[src/rtl/mem_wb_stage.sv]
// MEM/WB pipeline register with load alignment and HI/LO/CP0 architectural state; drives the register-file write port.
// Latency: one falling edge from ME to WB; HI/LO/CP0 writes land on the falling edge that ends WB.
// Backpressure: none, so the stage advances every cycle and squashed instructions arrive with zeroed enables.
module mem_wb_stage #(
    parameter int CP0_STATUS_IDX = 12,
    parameter int CP0_CAUSE_IDX  = 13,
    parameter int CP0_EPC_IDX    = 14
) (
    input  logic        clk,
    input  logic        rst,
    input  logic        RegWr_me,
    input  logic [4:0]  Rw_me,
    input  logic [5:0]  op_me,
    input  logic [5:0]  func_me,
    input  logic [4:0]  Rs_me,
    input  logic [4:0]  Rd_me,
    input  logic [31:0] Result_me,
    input  logic [31:0] Result_next_me,
    input  logic [31:0] Dout_me,
    input  logic        Hi_wr_me,
    input  logic        Lo_wr_me,
    input  logic        Hi_Lo_wr_me,
    input  logic        CPR_wr_me,
    output logic        RegWr_wb,
    output logic [4:0]  Rw_wb,
    output logic [31:0] busW_wb,
    output logic [31:0] Hi_out,
    output logic [31:0] Lo_out,
    output logic [31:0] status_out,
    output logic [31:0] cause_out,
    output logic [31:0] epc_out
);

    localparam logic [4:0] STATUS_IDX = 5'(CP0_STATUS_IDX);
    localparam logic [4:0] CAUSE_IDX  = 5'(CP0_CAUSE_IDX);
    localparam logic [4:0] EPC_IDX    = 5'(CP0_EPC_IDX);

    localparam logic [5:0] OP_SPECIAL = 6'b000000;
    localparam logic [5:0] OP_COP0    = 6'b010000;
    localparam logic [5:0] OP_LB      = 6'b100000;
    localparam logic [5:0] OP_LW      = 6'b100011;
    localparam logic [5:0] OP_LBU     = 6'b100100;
    localparam logic [5:0] FN_MFHI    = 6'b010000;
    localparam logic [5:0] FN_MFLO    = 6'b010010;

    logic        regwr_q;
    logic [4:0]  rw_q;
    logic [5:0]  op_q;
    logic [5:0]  func_q;
    logic [4:0]  rs_q;
    logic [4:0]  rd_q;
    logic [31:0] result_q;
    logic [31:0] result_next_q;
    logic [31:0] dout_q;
    logic        hi_wr_q;
    logic        lo_wr_q;
    logic        hi_lo_wr_q;
    logic        cpr_wr_q;
    logic [1:0]  addr_lo_q;

    logic [31:0] hi_q;
    logic [31:0] lo_q;
    logic [31:0] status_q;
    logic [31:0] cause_q;
    logic [31:0] epc_q;

    logic [7:0]  load_byte;
    logic [31:0] cp0_rd_dat;
    logic [31:0] busw;

    // Architectural writes use the WB-registered enables, so they commit as the writer leaves WB.
    always_ff @(negedge clk) begin
        if (rst) begin
            regwr_q       <= 1'b0;
            rw_q          <= 5'd0;
            op_q          <= 6'd0;
            func_q        <= 6'd0;
            rs_q          <= 5'd0;
            rd_q          <= 5'd0;
            result_q      <= 32'd0;
            result_next_q <= 32'd0;
            dout_q        <= 32'd0;
            hi_wr_q       <= 1'b0;
            lo_wr_q       <= 1'b0;
            hi_lo_wr_q    <= 1'b0;
            cpr_wr_q      <= 1'b0;
            addr_lo_q     <= 2'd0;
            hi_q          <= 32'd0;
            lo_q          <= 32'd0;
            status_q      <= 32'd0;
            cause_q       <= 32'd0;
            epc_q         <= 32'd0;
        end else begin
            regwr_q       <= RegWr_me;
            rw_q          <= Rw_me;
            op_q          <= op_me;
            func_q        <= func_me;
            rs_q          <= Rs_me;
            rd_q          <= Rd_me;
            result_q      <= Result_me;
            result_next_q <= Result_next_me;
            dout_q        <= Dout_me;
            hi_wr_q       <= Hi_wr_me;
            lo_wr_q       <= Lo_wr_me;
            hi_lo_wr_q    <= Hi_Lo_wr_me;
            cpr_wr_q      <= CPR_wr_me;
            addr_lo_q     <= Result_me[1:0];

            if (hi_lo_wr_q) begin
                hi_q <= result_next_q;
                lo_q <= result_q;
            end else begin
                if (hi_wr_q) hi_q <= result_q;
                if (lo_wr_q) lo_q <= result_q;
            end

            if (cpr_wr_q) begin
                case (rd_q)
                    STATUS_IDX: status_q <= result_q;
                    CAUSE_IDX:  cause_q  <= result_q;
                    EPC_IDX:    epc_q    <= result_q;
                    default:    ;
                endcase
            end
        end
    end

    always_comb begin
        load_byte = 8'd0;
        case (addr_lo_q)
            2'd0: load_byte = dout_q[7:0];
            2'd1: load_byte = dout_q[15:8];
            2'd2: load_byte = dout_q[23:16];
            2'd3: load_byte = dout_q[31:24];
            default: load_byte = 8'd0;
        endcase
    end

    always_comb begin
        cp0_rd_dat = 32'd0;
        case (rd_q)
            STATUS_IDX: cp0_rd_dat = status_q;
            CAUSE_IDX:  cp0_rd_dat = cause_q;
            EPC_IDX:    cp0_rd_dat = epc_q;
            default:    cp0_rd_dat = 32'd0;
        endcase
    end

    always_comb begin
        busw = result_q;
        if (op_q == OP_LW)
            busw = dout_q;
        else if (op_q == OP_LB)
            busw = {{24{load_byte[7]}}, load_byte};
        else if (op_q == OP_LBU)
            busw = {24'd0, load_byte};
        else if (op_q == OP_SPECIAL && func_q == FN_MFHI)
            busw = hi_q;
        else if (op_q == OP_SPECIAL && func_q == FN_MFLO)
            busw = lo_q;
        else if (op_q == OP_COP0 && rs_q == 5'd0)
            busw = cp0_rd_dat;
    end

    assign RegWr_wb   = regwr_q & (rw_q != 5'd0);
    assign Rw_wb      = rw_q;
    assign busW_wb    = busw;
    assign Hi_out     = hi_q;
    assign Lo_out     = lo_q;
    assign status_out = status_q;
    assign cause_out  = cause_q;
    assign epc_out    = epc_q;

endmodule

[config.mk]
export PLATFORM = ihp-sg13g2
export DESIGN_NAME = mem_wb_stage
export DESIGN_NICKNAME = d
export VERILOG_FILES = /design/src/rtl/mem_wb_stage.sv
export SDC_FILE = /design/constraint.sdc
export NUM_CORES = 1
export LEC_CHECK = 0
export BUFFER_PORTS_ARGS = -buffer_cell sg13g2_buf_2
export CAP_MARGIN = 20
export CORE_MARGIN = 24
export CORE_UTILIZATION = 25
export DETAILED_ROUTE_END_ITERATION = 10
export PLACE_DENSITY_LB_ADDON = 0.1
export REMOVE_ABC_BUFFERS = 1
export SLEW_MARGIN = 20
export SYNTH_ARGS = -nofsm -noshare
export SYNTH_HDL_FRONTEND = slang
export SYNTH_SLANG_ARGS = --single-unit
[constraint.sdc]
create_clock -name clk -period 1.5 [get_ports clk]
set_input_delay 0.075 -clock clk [delete_from_list [all_inputs] [get_ports clk]]
set_output_delay 0.075 -clock clk [all_outputs]
set_load 0.02 [all_outputs]
==> results of run 1 <==
-- stage by stage --
step / power, mW / setup TNS, ns / hold slack [ns] / util [%] / worst slack [ns]
2_1_floorplan: 12.2 / -86.83 / 0.274 / - / -1.38
3_3_place_gp: 13.1 / -26.98 / 0.287 / 34.3 / -0.918
3_5_place_dp: 13.1 / -26.65 / 0.291 / 34.3 / -0.925
4_1_cts: 21.5 / -42.72 / 0.291 / 42.8 / -1.14
5_1_grt: 22.4 / -53.29 / 0.297 / 45.1 / -1.23
6_report: 21.6 / -32.36 / 0.290 / 45.1 / -1.06
-- worst paths after layout --
kind                            slack, ns           to  cells after the start         startpoint
worst max-delay path                -1.06  busW_wb[24]                     10            op_q[1]
worst min register to register       0.29   Hi_out[19]                      2  result_next_q[19]
worst max register to register       0.03   epc_out[9]                     13            rd_q[0]
worst min-delay path                 0.29   Hi_out[19]                      2  result_next_q[19]
-- flip-flops by register name, summed over array words and instances (netlist names), 6 cells and up --
signal and count:
epc_out 32, status_out 32, result_next_q 32, Lo_out 32
result_q 32, Hi_out 32, func_q 6, cause_out 32
dout_q 32, op_q 6
-- cell type report --
| class | count | area share [%] |
|---|---|---|
| clock buffer | 49 | 4.93 |
| sequential | 288 | 31.7 |
| tie | 288 | 4.64 |
| clock inverter | 288 | 3.48 |
| timing repair buffer | 1016 | 33.1 |
| inverter | 50 | 0.604 |
| multi-input combinational | 1040 | 21.6 |
-- logic make-up after synthesis --
kind of cell / after synthesis / share of synthesized area [%]
AOI/OAI and AO/OA: 419 / 16.2
buffers and inverters: 216 / 7.26
DFF: 288 / 55.5
muxes: 15 / 1.70
other: 1 / 0.0285
and+or+nand+nor: 606 / 19.3
-- power by group through the flow --
stage,combinational (mW),clock [mW],sequential (mW)
floorplan,0.486,0.822,10.9
global placement,1.47,0.822,10.8
detailed placement,1.47,0.822,10.8
CTS,1.73,8.95,10.8
global route,1.95,9.66,10.8
finish,1.79,8.97,10.8
-- worst reg2reg max path, stage delays in order (launching register included) --
cell and delay [ns]:
dfrbpq_1 0.17, nand3b_1 0.16, buf_2 0.12, buf_2 0.08, nor2_2 0.06, buf_8 0.10
buf_16 0.08, buf_8 0.06, buf_8 0.06, and2_2 0.12, buf_16 0.10, buf_16 0.09
nand2_2 0.06, a21oi_2 0.07
-- repair_timing --
| item | in CTS | in global routing |
|---|---|---|
| resized for setup | 515 | 254 |
| setup endpoints to repair | 210 | 260 |
| hold endpoints to repair | 0 | 0 |
| hold buffers | 0 | 0 |
| pin swaps | 18 | 45 |
| setup buffers | 121 | 103 |
-- synthesized netlist by cell type, types with 2 or more instances --
library cell	n	area share [%]
buf_1	110	3.1
buf_16	4	0.71
buf_4	10	0.57
or2_1	3	0.11
nor4_1	2	0.086
mux2_1	7	0.50
and2_1	7	0.25
and3_1	3	0.15
a21oi_1	232	8.3
a22oi_1	39	1.7
nand3_1	25	0.89
nor3_1	4	0.14
a21o_1	33	1.6
nand2_1	299	8.5
or4_1	3	0.17
inv_1	51	1.1
nor2b_1	131	4.7
buf_8	5	0.46
nand2b_1	63	2.2
a221oi_1	26	1.5
dfrbpq_1	288	55
buf_2	36	1.3
mux4_1	8	1.2
nor2_1	61	1.7
o21ai_1	89	3.2
-- routing by layer --
layer / GRT usage [%] / vias to the layer above / routed length [µm]
Metal5: 0 / - / 15
Metal4: 0.0284 / 2 / 1700
Metal3: 15.5 / 262 / 45000
Metal2: 20.7 / 6684 / 48900
Metal1: - / 8040 / -
==> insert_results.sql, run 1 <==
INSERT INTO impl_metrics (metric_group, metric, value, unit) VALUES
('yosys', 'synth-seq-cells', '288', ''),
('yosys', 'syn_area_per_cell', '16.5', 'µm²'),
('outcome', 'violations', 'setup timing', ''),
('power_and_ir_drop', 'power_report.internal_total', '17.0', 'mW'),
('power_and_ir_drop', 'sequentialPowerShare', '50.1', '%'),
('setup_path', 'path_class', 'reg2out', ''),
('flow_run', 'number_of_max_capacitance_violations_reported', '0', ''),
('yosys', 'ys.flop_type', 'dfrbpq_1', ''),
('global_routing', 'largest_net_degree_at_the_start_of_global_routing', '9', ''),
('worst_hold_path', 'min_path_type', 'reg2reg', ''),
('finish', 'final_layout_size_suffix_gt1_share', '29.6', '%'),
('global_routing', 'grt_first_pass_wirelength', '130', 'mm'),
('finish', 'stdcell_count', '3019', ''),
('global_routing', 'grt_antenna_before_repair', '0', ''),
('finish', 'commonest_cells_after_routing_fill_and_taps_aside', 'inv_1 (338), buf_1 (324), buf_8 (311)', ''),
('setup_path', 'worstPathCellList', 'or4_1 -> or4_1 -> buf_8 -> buf_16 -> buf_16 -> buf_8 -> a22oi_1 -> o21ai_1 -> a221oi_1 -> buf_2', ''),
('timing', 'clock-skew-final', '0.0175', 'ns'),
('timing', 'worst_pin_slew', '0.289', 'ns'),
('clocking', 'cts-buffers-inserted', '45', ''),
('yosys', 'yosys.cell_types.count', '31', ''),
('timing', 'max_fanout_violation_count', '0', ''),
('clocking', 'clock_slew_seen_by_the_registers_of_the_worst_setup_and_hold_paths', '0.04', 'ns'),
('drt', 'vias_after_detailed_routing', '15000', ''),
('placement', 'placedCellCount', '2492', ''),
('setup_path', 'crit_family', 'buffers and inverters', ''),
('finish', 'number_of_antenna_repair_diodes', '0', ''),
('finish', 'most_common_cell_after_layout_fill_and_taps_aside', 'inv_1', ''),
('clocking', 'cts_tree', 'done', ''),
('floorplanning', 'core_area', '100000', 'µm²'),
('clocking', 'htreeDepth', '3', ''),
('drt', 'dr.pass1.iters', '5', ''),
('setup_path', 'crit_path_start_kind', 'flip-flop', ''),
('finish', 'multi_input_gate_area', '9730', 'µm²'),
('floorplanning', 'top_level_ports', '328', ''),
('drt', 'vias_per_cell', '4.96', ''),
('global_routing', 'grt_remaining_overflow', '0', ''),
('finish', 'areaGrowthSynthToFinish', '77.2', '%'),
('floorplanning', 'die_h', '367', 'µm'),
('finish', 'num-nets-final', '3147', ''),
('power_and_ir_drop', 'p_per_area', '479', 'nW/µm²'),
('placement', 'gp_routability_congestion', '0.533', ''),
('finish', 'area_occupied_by_registers', '14300', 'µm²'),
('floorplanning', 'floorplan.die.width', '367', 'µm'),
('yosys', 'synth.cell_area', '25400', 'µm²'),
('power_and_ir_drop', 'p_leak', '3810', 'nW'),
('finish', 'fillCellCount', '6248', ''),
('floorplanning', 'die_area', '135000', 'µm²'),
('clocking', 'worstSkewPairLatency', '0.33', 'ns'),
('placement', 'portBuffers', '327', ''),
('floorplanning', 'well_tap_count', '0', ''),
('power_and_ir_drop', 'share_clk_of_total_power', '41.6', '%'),
('drt', 'drt_wl_total', '95.6', 'mm'),
('timing', 'setup_slack', '-1.06', 'ns'),
('global_routing', 'groute.usage.overall', '8.96', '%'),
('drt', 'final_antenna_net_count', '0', ''),
('setup_path', 'max_stage_delay', '0.21', 'ns'),
('drt', 'detail_route.wl_per_cell', '31.7', 'µm'),
('floorplanning', 'rows', '83', ''),
('yosys', 'netlist_instances', '1545', ''),
('setup_path', 'critPathArrivalTime', '2.49', 'ns'),
('setup_path', 'critical_path.endpoint_type', 'output pin', ''),
('timing', 'setup_viol', '46', ''),
('setup_path', 'worst-path-max-fanout', '7', ''),
('yosys', 'synth_sequential_area_ratio', '55.5', '%'),
('global_routing', 'via_count_of_the_first_global_routing_pass', '15200', ''),
('floorplanning', 'initial_utilization', '25.4', '%'),
('power_and_ir_drop', 'peak_supply_drop', '8.23', 'mV'),
('clocking', 'clkSinkCount', '288', ''),
('power_and_ir_drop', 'combinationalPowerShare', '8.3', '%'),
('clocking', 'clockBufferDepth', '3', ''),
('outcome', 'status', 'finished with violations', '');
Power figures use the tool's default switching activity.
==> inputs of run 2 (changes only) <==
--- a/config.mk
+++ b/config.mk
@@ -5,11 +5,11 @@
 export SDC_FILE = /design/constraint.sdc
 export NUM_CORES = 1
 export LEC_CHECK = 0
-export BUFFER_PORTS_ARGS = -buffer_cell sg13g2_buf_2
 export CAP_MARGIN = 20
 export CORE_MARGIN = 24
 export CORE_UTILIZATION = 25
 export DETAILED_ROUTE_END_ITERATION = 10
+export DONT_BUFFER_PORTS = 1
 export PLACE_DENSITY_LB_ADDON = 0.1
 export REMOVE_ABC_BUFFERS = 1
 export SLEW_MARGIN = 20
==> insert_results.sql, run 2 (same netlist as run 1, synthesis figures left out) <==
INSERT INTO impl_metrics (metric_group, metric, value, unit) VALUES
('finish', 'commonest_cells_after_routing_fill_and_taps_aside', 'inv_1 (338), tiehi (288), nand2_1 (280)', ''),
('global_routing', 'via_count_of_the_first_global_routing_pass', '13600', ''),
('timing', 'timing.max_slew.rel_slack', '83.2', '%'),
('timing', 'worst_pin_slew', '0.422', 'ns'),
('drt', 'dr.pass1.iters', '5', ''),
('floorplanning', 'well_tap_count', '0', ''),
('clocking', 'cts_hold_repair.buffers', '0', ''),
('timing', 'setup_slack', '-1.10', 'ns'),
('setup_path', 'register_to_register_setup_slack', '0.09', 'ns'),
('placement', 'gp_routability_congestion', '0.533', ''),
('setup_path', 'ff2ff_path_depth', '12', ''),
('worst_hold_path', 'min_path_type', 'reg2reg', ''),
('finish', 'most_common_cell_after_layout_fill_and_taps_aside', 'inv_1', ''),
('drt', 'metal3_length', '44.0', 'mm'),
('finish', 'areaGrowthSynthToFinish', '52.5', '%'),
('global_routing', 'largest_net_degree_at_the_start_of_global_routing', '289', ''),
('finish', 'number_of_antenna_repair_diodes', '0', ''),
('drt', 'final_antenna_net_count', '0', ''),
('power_and_ir_drop', 'p_leak', '4100', 'nW'),
('drt', 'drt_wl_total', '91.3', 'mm'),
('finish', 'final_layout_size_suffix_gt1_share', '24.7', '%'),
('placement', 'dp_hpwl', '69.9', 'mm'),
('clocking', 'clkSinkCount', '288', ''),
('timing', 'final_max_slew_viols', '0', ''),
('floorplanning', 'rows', '83', ''),
('drt', 'vias_after_detailed_routing', '13000', ''),
('outcome', 'violations', 'setup timing', ''),
('finish', 'num-nets-final', '2631', ''),
('flow_run', 'number_of_max_capacitance_violations_reported', '0', ''),
('setup_path', 'worst_ep_required_time', '1.42', 'ns'),
('global_routing', 'grt_antenna_before_repair', '0', ''),
('drt', 'wl_metal2', '46.3', 'mm'),
('floorplanning', 'die_area', '135000', 'µm²'),
('timing', 'setup_viol', '33', ''),
('finish', 'finalCoreUtilization', '38.8', '%'),
('worst_hold_path', 'worst_hold_path.num_cells', '2', ''),
('setup_path', 'path_class', 'reg2out', ''),
('floorplanning', 'initial_utilization', '25.4', '%'),
('floorplanning', 'die_h', '367', 'µm'),
('finish', 'fillCellCount', '6508', ''),
('global_routing', 'groute.usage.overall', '8.71', '%'),
('clocking', 'worstSkewPairLatency', '0.33', 'ns'),
('clocking', 'cts-buffers-inserted', '45', ''),
('timing', 'clock-skew-final', '0.0158', 'ns'),
('global_routing', 'grt_first_pass_wirelength', '124', 'mm'),
('drt', 'detail_route.wl_per_cell', '36.5', 'µm'),
('timing', 'grt_setup_unrepaired', 'yes', ''),
('clocking', 'clockBufferDepth', '3', ''),
('clocking', 'cts_tree', 'done', ''),
('power_and_ir_drop', 'peak_supply_drop', '17.4', 'mV'),
('timing', 'max_fanout_violation_count', '0', ''),
('setup_path', 'critPathArrivalTime', '2.53', 'ns'),
('setup_path', 'critical_path.endpoint_type', 'output pin', ''),
('drt', 'vias_per_cell', '5.21', ''),
('global_routing', 'grt_remaining_overflow', '0', ''),
('floorplanning', 'floorplan.die.width', '367', 'µm'),
('drt', 'drc', '0', ''),
('floorplanning', 'top_level_ports', '328', ''),
('clocking', 'clock_slew_seen_by_the_registers_of_the_worst_setup_and_hold_paths', '0.03', 'ns'),
('outcome', 'status', 'finished with violations', ''),
('placement', 'portBuffers', '0', ''),
('setup_path', 'worst-path-max-fanout', '5', ''),
('floorplanning', 'core_area', '100000', 'µm²'),
('drt', 'metal4_routed_length', '1.04', 'mm'),
('timing', 'hold_viol', '0', ''),
('clocking', 'htreeDepth', '3', ''),
('placement', 'dp_worst_setup_slack', '-0.970', 'ns'),
('power_and_ir_drop', 'p_per_area', '545', 'nW/µm²'),
('clocking', 'root_buffer', 'buf_16', ''),
('setup_path', 'crit_path_start_kind', 'flip-flop', ''),
('drt', 'drt_iter0_markers', '556', '');
-- run 2: layout make-up --
type | instances | area, µm² | area share, %
timing repair buffer | 500 | 8510 | 21.9
tie | 288 | 2090 | 5.39
sequential | 288 | 14400 | 37.2
inverter | 50 | 272 | 0.702
clock inverter | 288 | 1570 | 4.04
clock buffer | 49 | 2220 | 5.73
multi-input combinational | 1040 | 9710 | 25.0
-- run 2: where the power goes --
group	total [mW]	switching [mW]	internal (mW)
clock network	8.97	3.61	5.36
logic	1.33	0.691	0.643
registers	10.8	0.118	10.7
-- run 2: final timing paths --
check	startpoint	to
worst max-delay path	op_q[1]	busW_wb[13]
worst max register to register	rd_q[0]	status_out[20]
worst min-delay path	result_next_q[28]	Hi_out[28]
worst min register to register	result_next_q[28]	Hi_out[28]
-- run 2: worst max-delay path, cell delays in order, from the launching register on --
cell	delay, ns
dfrbpq_1	0.17
or4_1	0.21
or4_1	0.26
buf_8	0.13
buf_4	0.09
a22oi_1	0.09
o21ai_1	0.07
a221oi_1	0.24
buf_4	0.19
-- run 2: timing repair --
item / in CTS / in global routing
gates cloned: 0 / 0
gates resized for setup: 498 / 247
endpoints found under the hold margin: 0 / 0
setup buffers: 9 / 11
pin swaps: 21 / 34
setup endpoints to repair: 198 / 340
-- run 2: stage by stage --
step	TNS (ns)	instances	total power, mW	hold WS (ns)	cell area [µm²]
after floorplan	-86.83	1667	12.2	0.274	25900
after global placement	-28.44	2149	12.9	0.287	31200
after detailed placement	-28.02	2149	12.9	0.291	31200
after CTS	-36.35	2493	21.1	0.296	37500
after global routing	-41.17	2503	22.0	0.308	38800
final	-33.36	2503	21.1	0.294	38800
-- run 2: per-layer routing --
metal | track usage [%] | part of all wire [%] | vias to the layer above
Metal1 | - | - | 7018
Metal2 | 19.9 | 51 | 5839
Metal3 | 15.4 | 48 | 188
Metal4 | 0 | 1.1 | 0
Metal5 | 0 | 0 | -
==> inputs of run 3 (changes only) <==
--- a/config.mk
+++ b/config.mk
@@ -6,8 +6,11 @@
 export NUM_CORES = 1
 export LEC_CHECK = 0
 export CAP_MARGIN = 20
+export CELL_PAD_IN_SITES_DETAIL_PLACEMENT = 0
+export CELL_PAD_IN_SITES_GLOBAL_PLACEMENT = 1
 export CORE_MARGIN = 24
 export CORE_UTILIZATION = 25
+export CTS_BUF_LIST = sg13g2_buf_16
 export DETAILED_ROUTE_END_ITERATION = 10
 export DONT_BUFFER_PORTS = 1
 export PLACE_DENSITY_LB_ADDON = 0.1
==> insert_results.sql, run 3 (same netlist as run 1, synthesis figures left out) <==
INSERT INTO impl_metrics (metric_group, metric, value, unit) VALUES
('finish', 'stdcell_count', '2531', ''),
('setup_path', 'critical_path.endpoint_type', 'output pin', ''),
('clocking', 'worstSkewPairLatency', '0.32', 'ns'),
('setup_path', 'crit_path_start_kind', 'flip-flop', ''),
('global_routing', 'grt_remaining_overflow', '0', ''),
('finish', 'areaGrowthSynthToFinish', '54.6', '%'),
('placement', 'gp_routability_congestion', '0.533', ''),
('timing', 'hold_viol', '0', ''),
('worst_hold_path', 'min_delay_worst_endpoint', 'Hi_out[10]', ''),
('power_and_ir_drop', 'p_per_area', '537', 'nW/µm²'),
('floorplanning', 'die_area', '135000', 'µm²'),
('timing', 'final.hold.worst_slack', '0.292', 'ns'),
('global_routing', 'groute.usage.overall', '8.74', '%'),
('drt', 'vias_after_detailed_routing', '13300', ''),
('worst_hold_path', 'worst_hold_path.num_cells', '2', ''),
('timing', 'final_max_slew_viols', '0', ''),
('power_and_ir_drop', 'totalPowerFinal', '21.1', 'mW'),
('floorplanning', 'well_tap_count', '0', ''),
('placement', 'dp_worst_setup_slack', '-1.58', 'ns'),
('worst_hold_path', 'hold_start', 'result_next_q[10]', ''),
('setup_path', 'crit-reg2reg-capture', 'cause_out[23]', ''),
('power_and_ir_drop', 'peak_supply_drop', '7.70', 'mV'),
('floorplanning', 'top_level_ports', '328', ''),
('flow_run', 'number_of_max_capacitance_violations_reported', '0', ''),
('finish', 'finalCoreUtilization', '39.3', '%'),
('finish', 'num-nets-final', '2659', ''),
('timing', 'setup_slack', '-1.07', 'ns'),
('setup_path', 'critPathArrivalTime', '2.50', 'ns'),
('clocking', 'cts-buffers-inserted', '45', ''),
('floorplanning', 'initial_utilization', '25.4', '%'),
('timing', 'timing.max_slew.rel_slack', '87.8', '%'),
('timing', 'worst_pin_slew', '0.305', 'ns'),
('outcome', 'violations', 'setup timing', ''),
('floorplanning', 'rows', '83', ''),
('clocking', 'clock_slew_seen_by_the_registers_of_the_worst_setup_and_hold_paths', '0.02', 'ns'),
('clocking', 'htreeDepth', '3', ''),
('timing', 'max_fanout_violation_count', '0', ''),
('setup_path', 'ff2ff_path_depth', '9', ''),
('drt', 'dr.pass1.iters', '4', ''),
('placement', 'placedCellCount', '2163', ''),
('setup_path', 'worst_ep_required_time', '1.42', 'ns'),
('clocking', 'cts_tree', 'done', ''),
('worst_hold_path', 'min_path_type', 'reg2reg', ''),
('floorplanning', 'floorplan.die.width', '367', 'µm'),
('placement', 'dp_hpwl', '70.3', 'mm'),
('setup_path', 'worst-path-max-fanout', '7', ''),
('clocking', 'clkSinkCount', '288', ''),
('finish', 'commonest_cells_after_routing_fill_and_taps_aside', 'inv_1 (338), nand2_1 (299), tiehi (288)', ''),
('clocking', 'clockBufferDepth', '3', ''),
('clocking', 'root_buffer', 'buf_16', ''),
('drt', 'drt_wl_total', '91.6', 'mm'),
('drt', 'drt_iter0_markers', '677', ''),
('floorplanning', 'die_h', '367', 'µm'),
('drt', 'vias_per_cell', '5.24', ''),
('timing', 'clock-skew-final', '0.00952', 'ns'),
('timing', 'setup_viol', '33', ''),
('global_routing', 'largest_net_degree_at_the_start_of_global_routing', '289', ''),
('floorplanning', 'core_area', '100000', 'µm²'),
('timing', 'grt_setup_unrepaired', 'yes', ''),
('finish', 'most_common_cell_after_layout_fill_and_taps_aside', 'inv_1', ''),
('global_routing', 'grt_antenna_before_repair', '0', ''),
('setup_path', 'register_to_register_setup_slack', '0.14', 'ns'),
('outcome', 'status', 'finished with violations', ''),
('setup_path', 'r2r-start', 'rd_q[2]', ''),
('drt', 'drc', '0', ''),
('setup_path', 'path_class', 'reg2out', ''),
('finish', 'number_of_antenna_repair_diodes', '0', ''),
('global_routing', 'via_count_of_the_first_global_routing_pass', '13500', ''),
('drt', 'final_antenna_net_count', '0', ''),
('power_and_ir_drop', 'p_leak', '4070', 'nW'),
('placement', 'portBuffers', '0', ''),
('drt', 'detail_route.wl_per_cell', '36.2', 'µm'),
('global_routing', 'grt_first_pass_wirelength', '124', 'mm'),
('finish', 'final_layout_size_suffix_gt1_share', '24.0', '%');
run 3: changes by cell type in the layout (fill, tap and decap cells not counted), moves of 6 or more:
cell / change
a21oi_1: +12
a21oi_2: -12
buf_1: +14
buf_16: +11
buf_2: +11
buf_4: -14
buf_8: +6
nand2_1: +19
nand2_2: -19
run 3: report_power, final:
part	internal, mW	total [mW]	switching [mW]
Sequential	10.7	10.8	0.121
Clock	5.36	8.91	3.55
Combinational	0.678	1.36	0.685
run 3: area by class of cell:
| class | count | area (µm²) |
|---|---|---|
| Inverter | 50 | 272 |
| Timing Repair Buffer | 528 | 9150 |
| Multi-Input combinational cell | 1040 | 9590 |
| Clock inverter | 288 | 1570 |
| Tie cell | 288 | 2090 |
| Sequential cell | 288 | 14400 |
| Fill cell | 6478 | 60700 |
| Clock buffer | 49 | 2220 |
run 3: worst max path at each step:
stage	startpoint	to	slack, ns	cells past startpoint
4_1_cts	op_q[3]	busW_wb[24]	-1.16	10
2_1_floorplan	func_q[3]	busW_wb[10]	-1.38	5
3_5_place_dp	func_q[3]	busW_wb[4]	-1.58	10
3_3_place_gp	op_q[4]	busW_wb[24]	-0.94	10
6_report	rs_q[4]	busW_wb[2]	-1.07	11
5_1_grt	rs_q[4]	busW_wb[14]	-1.26	10
run 3: metal layers:
metal	routed length [µm]	GRT usage, %
Metal5	2	0
Metal4	1430	0.0410
Metal3	43100	15.2
Metal2	47000	20.2
run 3: worst max-delay path: stages (launching register included):
cell and delay [ns]:
dfrbpq_1 0.16, or4_1 0.23, or4_1 0.22, buf_8 0.10, buf_16 0.09, buf_16 0.08
buf_8 0.07, buf_16 0.07, a21oi_2 0.05, a21o_1 0.13, a22oi_1 0.11, buf_8 0.11
run 3: through the flow:
step	instance area (µm²)	setup TNS [ns]
after floorplan	25900	-86.83
after global routing	39300	-39.57
final	39300	-32.51
after global placement	31400	-26.80
after CTS	37900	-35.12
after detailed placement	31500	-42.39
run 3: timing repair:
action                                  4_1_cts  5_1_grt
endpoints found under the setup margin      225      248
pin swaps                                    44       29
setup buffers                                26       18
hold buffers                                  0        0
resized for setup                           497      253
